[config.mk]
export PLATFORM = ihp-sg13g2
export DESIGN_NAME = reg_univ
export DESIGN_NICKNAME = d
export VERILOG_FILES = /design/src/rtl/reg_univ.sv
export SDC_FILE = /design/constraint.sdc
export NUM_CORES = 1
export LEC_CHECK = 0
export BUFFER_PORTS_ARGS = -buffer_cell sg13g2_buf_2
export CAP_MARGIN = 20
export CORE_AREA = 24 24 87 90
export DETAILED_ROUTE_END_ITERATION = 8
export DIE_AREA = 0 0 111 114
export GPL_TIMING_DRIVEN = 0
export PLACE_DENSITY_LB_ADDON = 0.25
export SKIP_CTS_REPAIR_TIMING = 1
export SLEW_MARGIN = 20
export SYNTH_ARGS = -nofsm -noshare
export SYNTH_HDL_FRONTEND = slang
export SYNTH_SLANG_ARGS = --single-unit
export TNS_END_PERCENT = 50
[constraint.sdc]
create_clock -name clk -period 1.2 [get_ports clk]
set_clock_uncertainty 0.05 [all_clocks]
set_input_delay 0.12 -clock clk [delete_from_list [all_inputs] [get_ports clk]]
set_output_delay 0.12 -clock clk [all_outputs]
set_load 0.03 [all_outputs]
[src/rtl/reg_univ.sv]
// Universal N-bit register: hold, load, shift left/right, modulo-M count up/down, clear.
// Define REG_UNIV_SAT_EN to make the count modes saturate instead of wrapping.
module reg_univ #(
  parameter int unsigned N = 8,
  parameter int unsigned M = 256
) (
  input  logic         clk,
  input  logic         rst_n,
  input  logic         en,
  input  logic [2:0]   mode,
  input  logic [N-1:0] x,
  input  logic         sin,
  output logic [N-1:0] z,
  output logic         tc_up,
  output logic         tc_dn,
  output logic         ovf
);

  typedef enum logic [2:0] {
    ModeHold  = 3'b000,
    ModeLoad  = 3'b001,
    ModeShl   = 3'b010,
    ModeShr   = 3'b011,
    ModeUp    = 3'b100,
    ModeDown  = 3'b101,
    ModeClear = 3'b110,
    ModeRsvd  = 3'b111
  } mode_e;

  localparam logic [N-1:0] MaxVal = N'(M - 1);

`ifdef REG_UNIV_SAT_EN
  localparam logic [N-1:0] UpWrap = MaxVal;
  localparam logic [N-1:0] DnWrap = '0;
`else
  localparam logic [N-1:0] UpWrap = '0;
  localparam logic [N-1:0] DnWrap = MaxVal;
`endif

  logic [N-1:0] z_q, z_d;
  logic         ovf_q, ovf_d;

  always_comb begin
    z_d   = z_q;
    ovf_d = 1'b0;
    if (en) begin
      case (mode_e'(mode))
        ModeLoad:  z_d = x;
        ModeShl:   z_d = {z_q[N-2:0], sin};
        ModeShr:   z_d = {sin, z_q[N-1:1]};
        ModeUp: begin
          // Values at or above the terminal count all take the boundary path.
          if (z_q >= MaxVal) begin
            z_d   = UpWrap;
            ovf_d = 1'b1;
          end else begin
            z_d = z_q + N'(1);
          end
        end
        ModeDown: begin
          if (z_q == '0) begin
            z_d   = DnWrap;
            ovf_d = 1'b1;
          end else if (z_q > MaxVal) begin
            z_d   = MaxVal;
            ovf_d = 1'b1;
          end else begin
            z_d = z_q - N'(1);
          end
        end
        ModeClear: z_d = '0;
        default:   z_d = z_q;
      endcase
    end
  end

  always_ff @(posedge clk or negedge rst_n) begin
    if (!rst_n) begin
      z_q   <= '0;
      ovf_q <= 1'b0;
    end else begin
      z_q   <= z_d;
      ovf_q <= ovf_d;
    end
  end

  assign z     = z_q;
  assign ovf   = ovf_q;
  assign tc_up = (z_q == MaxVal);
  assign tc_dn = (z_q == '0);

endmodule

==> results of run 1 <==
[report_power, final]
part           total (uW)  switching (uW)  internal [uW]
Sequential            513            32.9            480
Clock                 113            61.1           52.0
Combinational         545             287            258
Total                1170             381            790
[metal layers]
metal   track usage, %  wire [um]
Metal4               0        275
Metal5               0          0
Metal2            14.2       2530
Metal3            6.76       1880
[area by class of cell]
cell class / instances / area (um2) / share of cell area [%]
flip-flops and latches: 9 / 446 / 18.8
clock inverters: 1 / 5.44 / 0.229
repair buffers: 52 / 557 / 23.4
multi-input cells: 112 / 1220 / 51.1
clock buffers: 3 / 27.2 / 1.14
inverters: 6 / 32.7 / 1.37
plain buffers: 10 / 96.2 / 4.04
[layout by cell type (no fill, tap or decap), types with 5 or more instances in the layout]
cell and instances:
a21o_1 5, a21oi_1 15, a221oi_1 6, buf_1 19, buf_2 37, buf_8 5, dfrbpq_1 6, inv_1 7
nand2_1 11, nand2b_1 8, nand3_1 9, o21ai_1 12, or4_1 5
[cells by family after synthesis]
kind of cell / Yosys count / synth area share (%)
AND/OR/NAND/NOR: 64 / 34.9
AO/OA/AOI/OAI: 40 / 22.9
buffers and inverters: 18 / 9.64
flip-flops: 9 / 24.2
multiplexers: 5 / 6.06
XOR/XNOR: 3 / 2.39
[flip-flops by register name, summed over array words and instances, names as in the netlist]
register  cells
ovf           1
z             8
[critical path, stage by stage (launching register included)]
cell	delay, ns
dfrbpq_2	0.21
buf_8	0.09
or4_1	0.19
or4_1	0.23
nor2_2	0.10
buf_8	0.10
[metrics by stage]
stage	hold WS (ns)	utilization, %
6_report	0.0900	62.6
5_1_grt	0.0773	62.6
3_5_place_dp	0.232	57.2
3_3_place_gp	0.265	54.1
4_1_cts	0.0869	58.0
2_1_floorplan	0.166	-
[path summary, 6_finish.rpt]
kind                            startpoint  endpoint  slack [ns]  cells after the start
worst max-delay path                  z[2]     tc_dn       -0.05                      5
worst min-delay path                 rst_n      z[7]        0.09                      1
worst max register to register        z[0]      z[6]       -0.02                      7
worst min register to register        z[3]      z[3]        0.32                      3
max in group asynchronous            rst_n       ovf        0.73                      2
min in group clk                        en       ovf        0.11                      3
==> summary.txt, run 1 <==
Placement
  – Placement Setup Slack: -0.266 ns
  – HPWL Detailed: 3.70 mm
  – Placed standard-cell area: roughly 0.0022 mm2
  – Dpl cells: 180
  – Placer congestion estimate: 0.484
  – Port Buffers: 25

Synthesis
  – Yosys top cell by area: dfrbpq_1
  – Top-count cell post-synth: a21oi_1
  – Post-synth top flop: dfrbpq_1
  – Yosys top cell area share: 24.2%
  – Area of the mapped netlist: 0.00183 mm2
  – Syn Nets: approximately 150
  – Cell variety after synth: 33
  – Area contributors post-synth: dfrbpq_1 (24%), a21oi_1 (7.5%), o21ai_1 (6.0%)
  – Seq cells post-synth: 9
  – Synthesized instance count: roughly 140
  – Mapped Avg Cell Area: 13.1 um2
  – Register area share after synthesis: 24.2%
  – Synth cell count leaders: a21oi_1 (15), o21ai_1 (12), nand2_1 (11)
  – Yosys warns: 1

Timing
  – Final worst slack: -0.0474 ns
  – RSZ-0062 raised after global routing: true
  – Fin. max-slew vios: 0
  – Final period util: 104%
  – Max frequency: 802 MHz
  – Slew @ Worst Pin: 0.220 ns
  – Slew headroom: 91.2%
  – Min Tclk post-route: 1.25 ns
  – Max-fanout violation count: 0
  – Post-route setup TNS: -0.0743 ns
  – Hold Fails Final Rpt: 0
  – Final setup viols: 4

Drt
  – Drt total wl: 4.69 mm
  – Vias: 1249
  – Routed wire per std cell: 24.3 um
  – Via density: between 6 and 7
  – DR pass1 iterations: 4
  – Post-route ant nets: 0
  – Initial DRC count: ~120
  – DRC: 0

GRT
  – Largest net degree at the start of global routing: 9
  – Vias in the first global route: 1137
  – First-pass GRT wire length: a little over 7 mm
  – Overflow after GRT: 0
  – Antenna violations before repair: 0
  – GRT Resource Usage Total: 4.99%

Clock tree
  – CTS tree: done
  – CTS sink count: 9
  – Maximum root-to-sink buffer count: 2
  – Cts bufs inserted: 3
  – Clock tree root driver cell: buf_2
  – CTS H-Tree Depth: 1
  – Clk slew on worst S/H paths: 0.05 ns
  – Worst-Skew Late Latency: between 0.15 and 0.2 ns

Die
  – I/O pin cnt: 26
  – Die W: 111 um
  – Initial Utilization: 48.0%
  – Die ar.: around 0.013 mm2
  – Core area: 0.00380 mm2
  – Cell Rows: 16
  – Tap Count: 0
  – Die Y: 114 um

Critical path
  – WS Path Type: flip-flop to primary output
  – Max FO, Critical Path: 8
  – WP data required: 1.03 ns
  – Data arrival, critical path: 1.08 ns
  – Critical Path Source Type: flip-flop
  – Worst Setup End Kind: primary output

Outcome
  – Run status: complete, but fails checks
  – Failing checks: negative setup slack

Flow run
  – Max-cap violation count: 0

Power
  – Total power: about 1200 uW
  – Leak: 0.102 uW
  – Pwr per Cell Area: about 490 mW/mm2
  – Peak VDD IR: 2.03 mV

Final layout
  – Post-route cell area: 0.00238 mm2
  – Area grow syn2layout: 30.4%
  – Layout cell share with drive strength beyond 1: 29.0%
  – Fin cells: 193
  – Ant diodes: 0
  – Filler instances: 213
  – Final #Nets: 209

Hold path
  – Worst hold path type: input port to async pin
No activity file was read; power rests on OpenSTA's default activity.
==> inputs of run 2 (changes only) <==
--- a/config.mk
+++ b/config.mk
@@ -12,6 +12,7 @@
 export DIE_AREA = 0 0 111 114
 export GPL_TIMING_DRIVEN = 0
 export PLACE_DENSITY_LB_ADDON = 0.25
+export REMOVE_ABC_BUFFERS = 1
 export SKIP_CTS_REPAIR_TIMING = 1
 export SLEW_MARGIN = 20
 export SYNTH_ARGS = -nofsm -noshare
==> summary.txt, run 2 (same netlist as run 1, synthesis figures left out) <==
Outcome
  – Run status: complete, but fails checks
  – Failing checks: negative setup slack

Clock tree
  – Clock tree root driver cell: buf_2
  – Cts bufs inserted: 3
  – Maximum root-to-sink buffer count: 2
  – CTS H-Tree Depth: 1
  – CTS sink count: 9
  – Clk slew on worst S/H paths: 0.05 ns
  – CTS tree: done
  – Worst-Skew Late Latency: 0.16 ns

Timing
  – Final setup viols: 5
  – Slew headroom: 90.2%
  – Min Tclk post-route: 1.29 ns
  – Slew @ Worst Pin: 0.245 ns
  – Fin. max-slew vios: 0
  – Hold Fails Final Rpt: 0
  – RSZ-0062 raised after global routing: true
  – Final worst slack: -0.0928 ns
  – Max frequency: a little under 800 MHz
  – Max-fanout violation count: 0
  – Final period util: 108%

Power
  – Clk pwr share: between 10% and 20%
  – Int Pwr: 798 uW
  – Pwr per Cell Area: 497 mW/mm2
  – Peak VDD IR: between 4 and 5 mV
  – Sw Pwr: 399 uW
  – Share of power burned in combinational logic: 47.1%
  – Sw frac: 33.3%
  – Leak: 0.101 uW
  – Sequential Power Share: 42.9%

GRT
  – Overflow after GRT: 0
  – First-pass GRT wire length: 7.33 mm
  – GRT Resource Usage Total: ~5.1%
  – Largest net degree at the start of global routing: 9
  – Vias in the first global route: about 1200
  – Antenna violations before repair: 0

Final layout
  – Post-route cell area: 0.00241 mm2
  – Area grow syn2layout: 32.1%
  – Commonest cells after routing, fill and taps aside: buf_1 (36), buf_2 (30), a21oi_1 (14)
  – Final #Nets: 218
  – Layout cell share with drive strength beyond 1: 24.8%
  – Ant diodes: 0
  – Leading cell type in the layout, fill and taps excluded: buf_1
  – Fin cells: between 200 and 250
  – Max reg flops: 8
  – Filler instances: 217

Drt
  – Routed wire per std cell: 24.9 um
  – Wl on Metal2: between 2 and 3 mm
  – DR pass1 iterations: 4
  – DR top layer: Metal4
  – Vias: 1302
  – Via density: approximately 6.4
  – Routed Metal3 length: 2.12 mm
  – DRC: 0
  – Post-route ant nets: 0
  – Drt total wl: 5.02 mm
  – WL Metal4: roughly 380 um
  – Initial DRC count: 163

Die
  – Die ar.: 0.0127 mm2
  – Die Y: around 110 um
  – Cell Rows: 16
  – Core area: 0.00380 mm2
  – I/O pin cnt: 26
  – Initial Utilization: 48.0%
  – Die W: 111 um
  – Tap Count: 0

Placement
  – Port Buffers: 25
  – Placement Setup Slack: -0.408 ns
  – HPWL Detailed: 3.81 mm
  – Placer congestion estimate: 0.492
  – Placed standard-cell area: 0.00208 mm2
  – Dpl cells: roughly 180

Critical path
  – Worst R2R Start: z[1]
  – Worst reg2reg setup slack: -0.06 ns
  – Max FO, Critical Path: 5
  – Critical Path Source Type: flip-flop
  – Critical path startpoint: z[1]
  – Data arrival, critical path: 1.12 ns
  – WS Path Type: flip-flop to primary output
  – Cell Chain, Critical Path: buf_8 > or4_1 > or4_1 > nor2_2 > buf_8
  – Worst path slowest cell: or4_1
  – Worst Setup End Kind: primary output
  – CP top delay family: simple AND/OR/NAND/NOR gates
  – WP data required: 1.03 ns
  – CP max stage delay: 0.25 ns
  – Crit path buffers/inverters: 2

Flow run
  – Max-cap violation count: 0

Hold path
  – Worst hold path type: input port to async pin
==> run 2: metal layers <==
metal | track usage (%) | vias up
Metal1 | - | 640
Metal2 | 13.3 | 600
Metal3 | 7.47 | 62
Metal4 | 0.617 | 0
Metal5 | 0 | -
==> run 2: power by group through the flow <==
stage	Combinational [uW]	Sequential, uW	Clock [uW]
6_report	564	514	119
5_1_grt	614	518	134
4_1_cts	449	500	122
3_5_place_dp	448	506	0
3_3_place_gp	336	568	0
2_1_floorplan	180	597	0
==> run 2: area by class of cell <==
class	instances	area, um2	share of cell area (%)
inverter	6	32.7	1.35
clock buffer	3	27.2	1.13
clock inverter	1	5.44	0.226
sequential	9	448	18.6
multi-input combinational	112	1220	50.6
timing repair buffer	71	677	28.1
==> run 2: worst reg2reg max path, stage by stage, from the launching register on <==
cell and delay [ns]:
dfrbpq_2 0.22, buf_8 0.09, and4_2 0.19, and4_1 0.19
buf_1 0.09, xor2_1 0.10, a221oi_1 0.09, o21ai_1 0.11
==> run 2: path summary, 6_finish.rpt <==
kind                          to  cells after the start
setup / recovery           tc_dn                      5
hold / removal              z[4]                      1
setup reg to reg            z[7]                      7
hold reg to reg             z[4]                      2
max in group asynchronous   z[3]                      2
min in group clk             ovf                      3
==> run 2: through the flow <==
step	util [%]	hold WS, ns	power (uW)	TNS, ns
floorplan	-	0.166	777	-0.234
global placement	50.2	0.268	904	-2.78
detailed placement	54.6	0.238	954	-2.39
CTS	55.4	0.0720	1070	-2.02
global route	63.4	0.0765	1270	-0.547
finish	63.4	0.0867	1200	-0.216
==> inputs of run 3 (changes only) <==
--- a/config.mk
+++ b/config.mk
@@ -5,6 +5,7 @@
 export SDC_FILE = /design/constraint.sdc
 export NUM_CORES = 1
 export LEC_CHECK = 0
+export ABC_AREA = 1
 export BUFFER_PORTS_ARGS = -buffer_cell sg13g2_buf_2
 export CAP_MARGIN = 20
 export CORE_AREA = 24 24 87 90
==> summary.txt, run 3 <==
Drt
  – DRC: 0
  – DR pass1 iterations: 4
  – Drt total wl: 3.92 mm
  – Routed Metal3 length: about 1.7 mm
  – Via density: 5.99
  – Wl on Metal2: between 2 and 2.5 mm
  – Routed wire per std cell: 22.0 um
  – WL Metal4: 122 um
  – Vias: 1066
  – Post-route ant nets: 0
  – Initial DRC count: 97

Clock tree
  – Worst-Skew Late Latency: roughly 0.16 ns
  – CTS sink count: 9
  – Maximum root-to-sink buffer count: 2
  – Clock tree root driver cell: buf_2
  – Cts bufs inserted: 3
  – CTS tree: done
  – Clk slew on worst S/H paths: 0.06 ns
  – CTS H-Tree Depth: 1

Final layout
  – Final #Nets: just under 200
  – Post-route cell area: 0.00188 mm2
  – Filler instances: 257
  – Ant diodes: 0
  – Max reg flops: 8
  – Commonest cells after routing, fill and taps aside: nand2_1 (28), buf_2 (27), nor2_1 (19)
  – Leading cell type in the layout, fill and taps excluded: nand2_1
  – Layout cell share with drive strength beyond 1: 24.7%
  – Area grow syn2layout: 22.7%

Synthesis
  – Top-count cell post-synth: nand2_1
  – Area of the mapped netlist: 0.00153 mm2
  – Yosys warns: 1
  – Post-synth top flop: dfrbpq_1
  – Yosys top cell area share: 28.8%
  – Cell variety after synth: 19
  – Area contributors post-synth: dfrbpq_1 (29%), nand2_1 (13%), nor2_1 (9.5%)
  – Seq cells post-synth: 9
  – Synth cell count leaders: nand2_1 (28), nor2_1 (20), inv_1 (14)
  – Synthesized instance count: 140
  – Mapped Avg Cell Area: 11.0 um2
  – Register area share after synthesis: approximately 29%
  – Yosys top cell by area: dfrbpq_1

Placement
  – Placer congestion estimate: 0.504
  – Port Buffers: 25
  – Placed standard-cell area: about 0.0018 mm2
  – HPWL Detailed: about 3 mm
  – Placement Setup Slack: -0.0319 ns

Hold path
  – Worst hold path type: input port to flip-flop
  – WHS Path Cells: 3

Power
  – Total power: 984 uW
  – Pwr per Cell Area: 523 mW/mm2
  – Peak VDD IR: 4.03 mV
  – Leak: 0.124 uW

Critical path
  – WP data required: about 1 ns
  – Cells on worst reg2reg path: 9
  – Stages on worst setup path: 5
  – WS Path Type: flip-flop to primary output
  – Data arrival, critical path: approximately 1.1 ns
  – Max FO, Critical Path: 4
  – CP max stage delay: 0.22 ns
  – CP top delay family: simple AND/OR/NAND/NOR gates
  – Worst Setup End Kind: primary output
  – Crit path buffers/inverters: 2
  – Critical Path Source Type: flip-flop
  – Cell Chain, Critical Path: nand3_1 > nor3_2 > nand4_1 > inv_1 > buf_8
  – Worst path slowest cell: dfrbpq_2

Die
  – Die W: ~110 um
  – Die ar.: 0.0127 mm2
  – Die Y: 114 um
  – Initial Utilization: slightly above 40%
  – Cell Rows: 16
  – I/O pin cnt: 26
  – Tap Count: 0
  – Core area: 0.00380 mm2

Timing
  – RSZ-0062 raised after global routing: true
  – Final period util: 109%
  – Final setup viols: 2
  – Fin. max-slew vios: 0
  – Max-fanout violation count: 0
  – Slew @ Worst Pin: 0.251 ns
  – Final worst slack: -0.112 ns
  – Hold WS: 0.0720 ns
  – Hold Fails Final Rpt: 0
  – Min Tclk post-route: 1.31 ns
  – Max frequency: 762 MHz
  – Slew headroom: 90.0%

GRT
  – Overflow after GRT: 0
  – Largest net degree at the start of global routing: 9
  – Routing usage on Metal4: 0%
  – Metal2 usage: 11.3%
  – First-pass GRT wire length: about 6.1 mm
  – Antenna violations before repair: 0
  – Vias in the first global route: between 1000 and 1500
  – Metal3 Use GR: 6.65%
  – Most Used Layer, Global Route: Metal2
  – GRT Resource Usage Total: 4.32%

Outcome
  – Run status: complete, but fails checks
  – Failing checks: negative setup slack

Flow run
  – Max-cap violation count: 0
[run 3: cell count changes in the layout (fill, tap and decap cells not counted), sizes merged, moves of 7 or more]
cell   change
nor2      +18
inv        +9
buf       -36
nor3       +7
nor2b     +10
nand2     +20
a21oi      -7
[run 3: logic make-up after synthesis]
family / after synthesis / synth area share, %
compound gates: 22 / 13.6
buf+inv: 16 / 6.04
simple gates: 93 / 51.6
flops: 9 / 28.8
[run 3: final timing paths]
path,from,endpoint,slack [ns]
max,z[1],tc_up,-0.11
min,en,ovf,0.07
max reg2reg,z[1],z[7],0.03
min reg2reg,z[4],z[4],0.37
max in group asynchronous,rst_n,z[4],0.71
min in group asynchronous,rst_n,z[7],0.08
[run 3: per-layer routing]
layer / part of all wire [%] / vias up
Metal1: - / 543
Metal4: 3.1 / 0
Metal2: 53 / 492
Metal5: 0 / -
Metal3: 44 / 31
[run 3: cell type report]
class | instances | area [um2] | area share (%)
clock buffers | 3 | 27.2 | 1.45
clock inverters | 1 | 5.44 | 0.289
inverters | 15 | 85.3 | 4.53
multi-input cells | 115 | 1000 | 53.3
flip-flops and latches | 9 | 446 | 23.7
repair buffers | 35 | 314 | 16.7
[run 3: where the power goes]
group	internal (uW)	switching (uW)
registers	469	40.9
logic	123	228
clock network	52.3	70.5
[run 3: worst min-delay path: stages]
cell and delay (ns):
buf_2 0.06, inv_1 0.05, a21oi_2 0.03
[run 3: stage by stage]
step | setup TNS [ns] | util [%] | instances
floorplan | -0.0715 | - | 139
global placement | -0.0728 | 46.0 | 164
detailed placement | -0.0656 | 46.8 | 168
CTS | -0.479 | 47.7 | 172
global route | -0.529 | 49.5 | 178
finish | -0.136 | 49.5 | 178
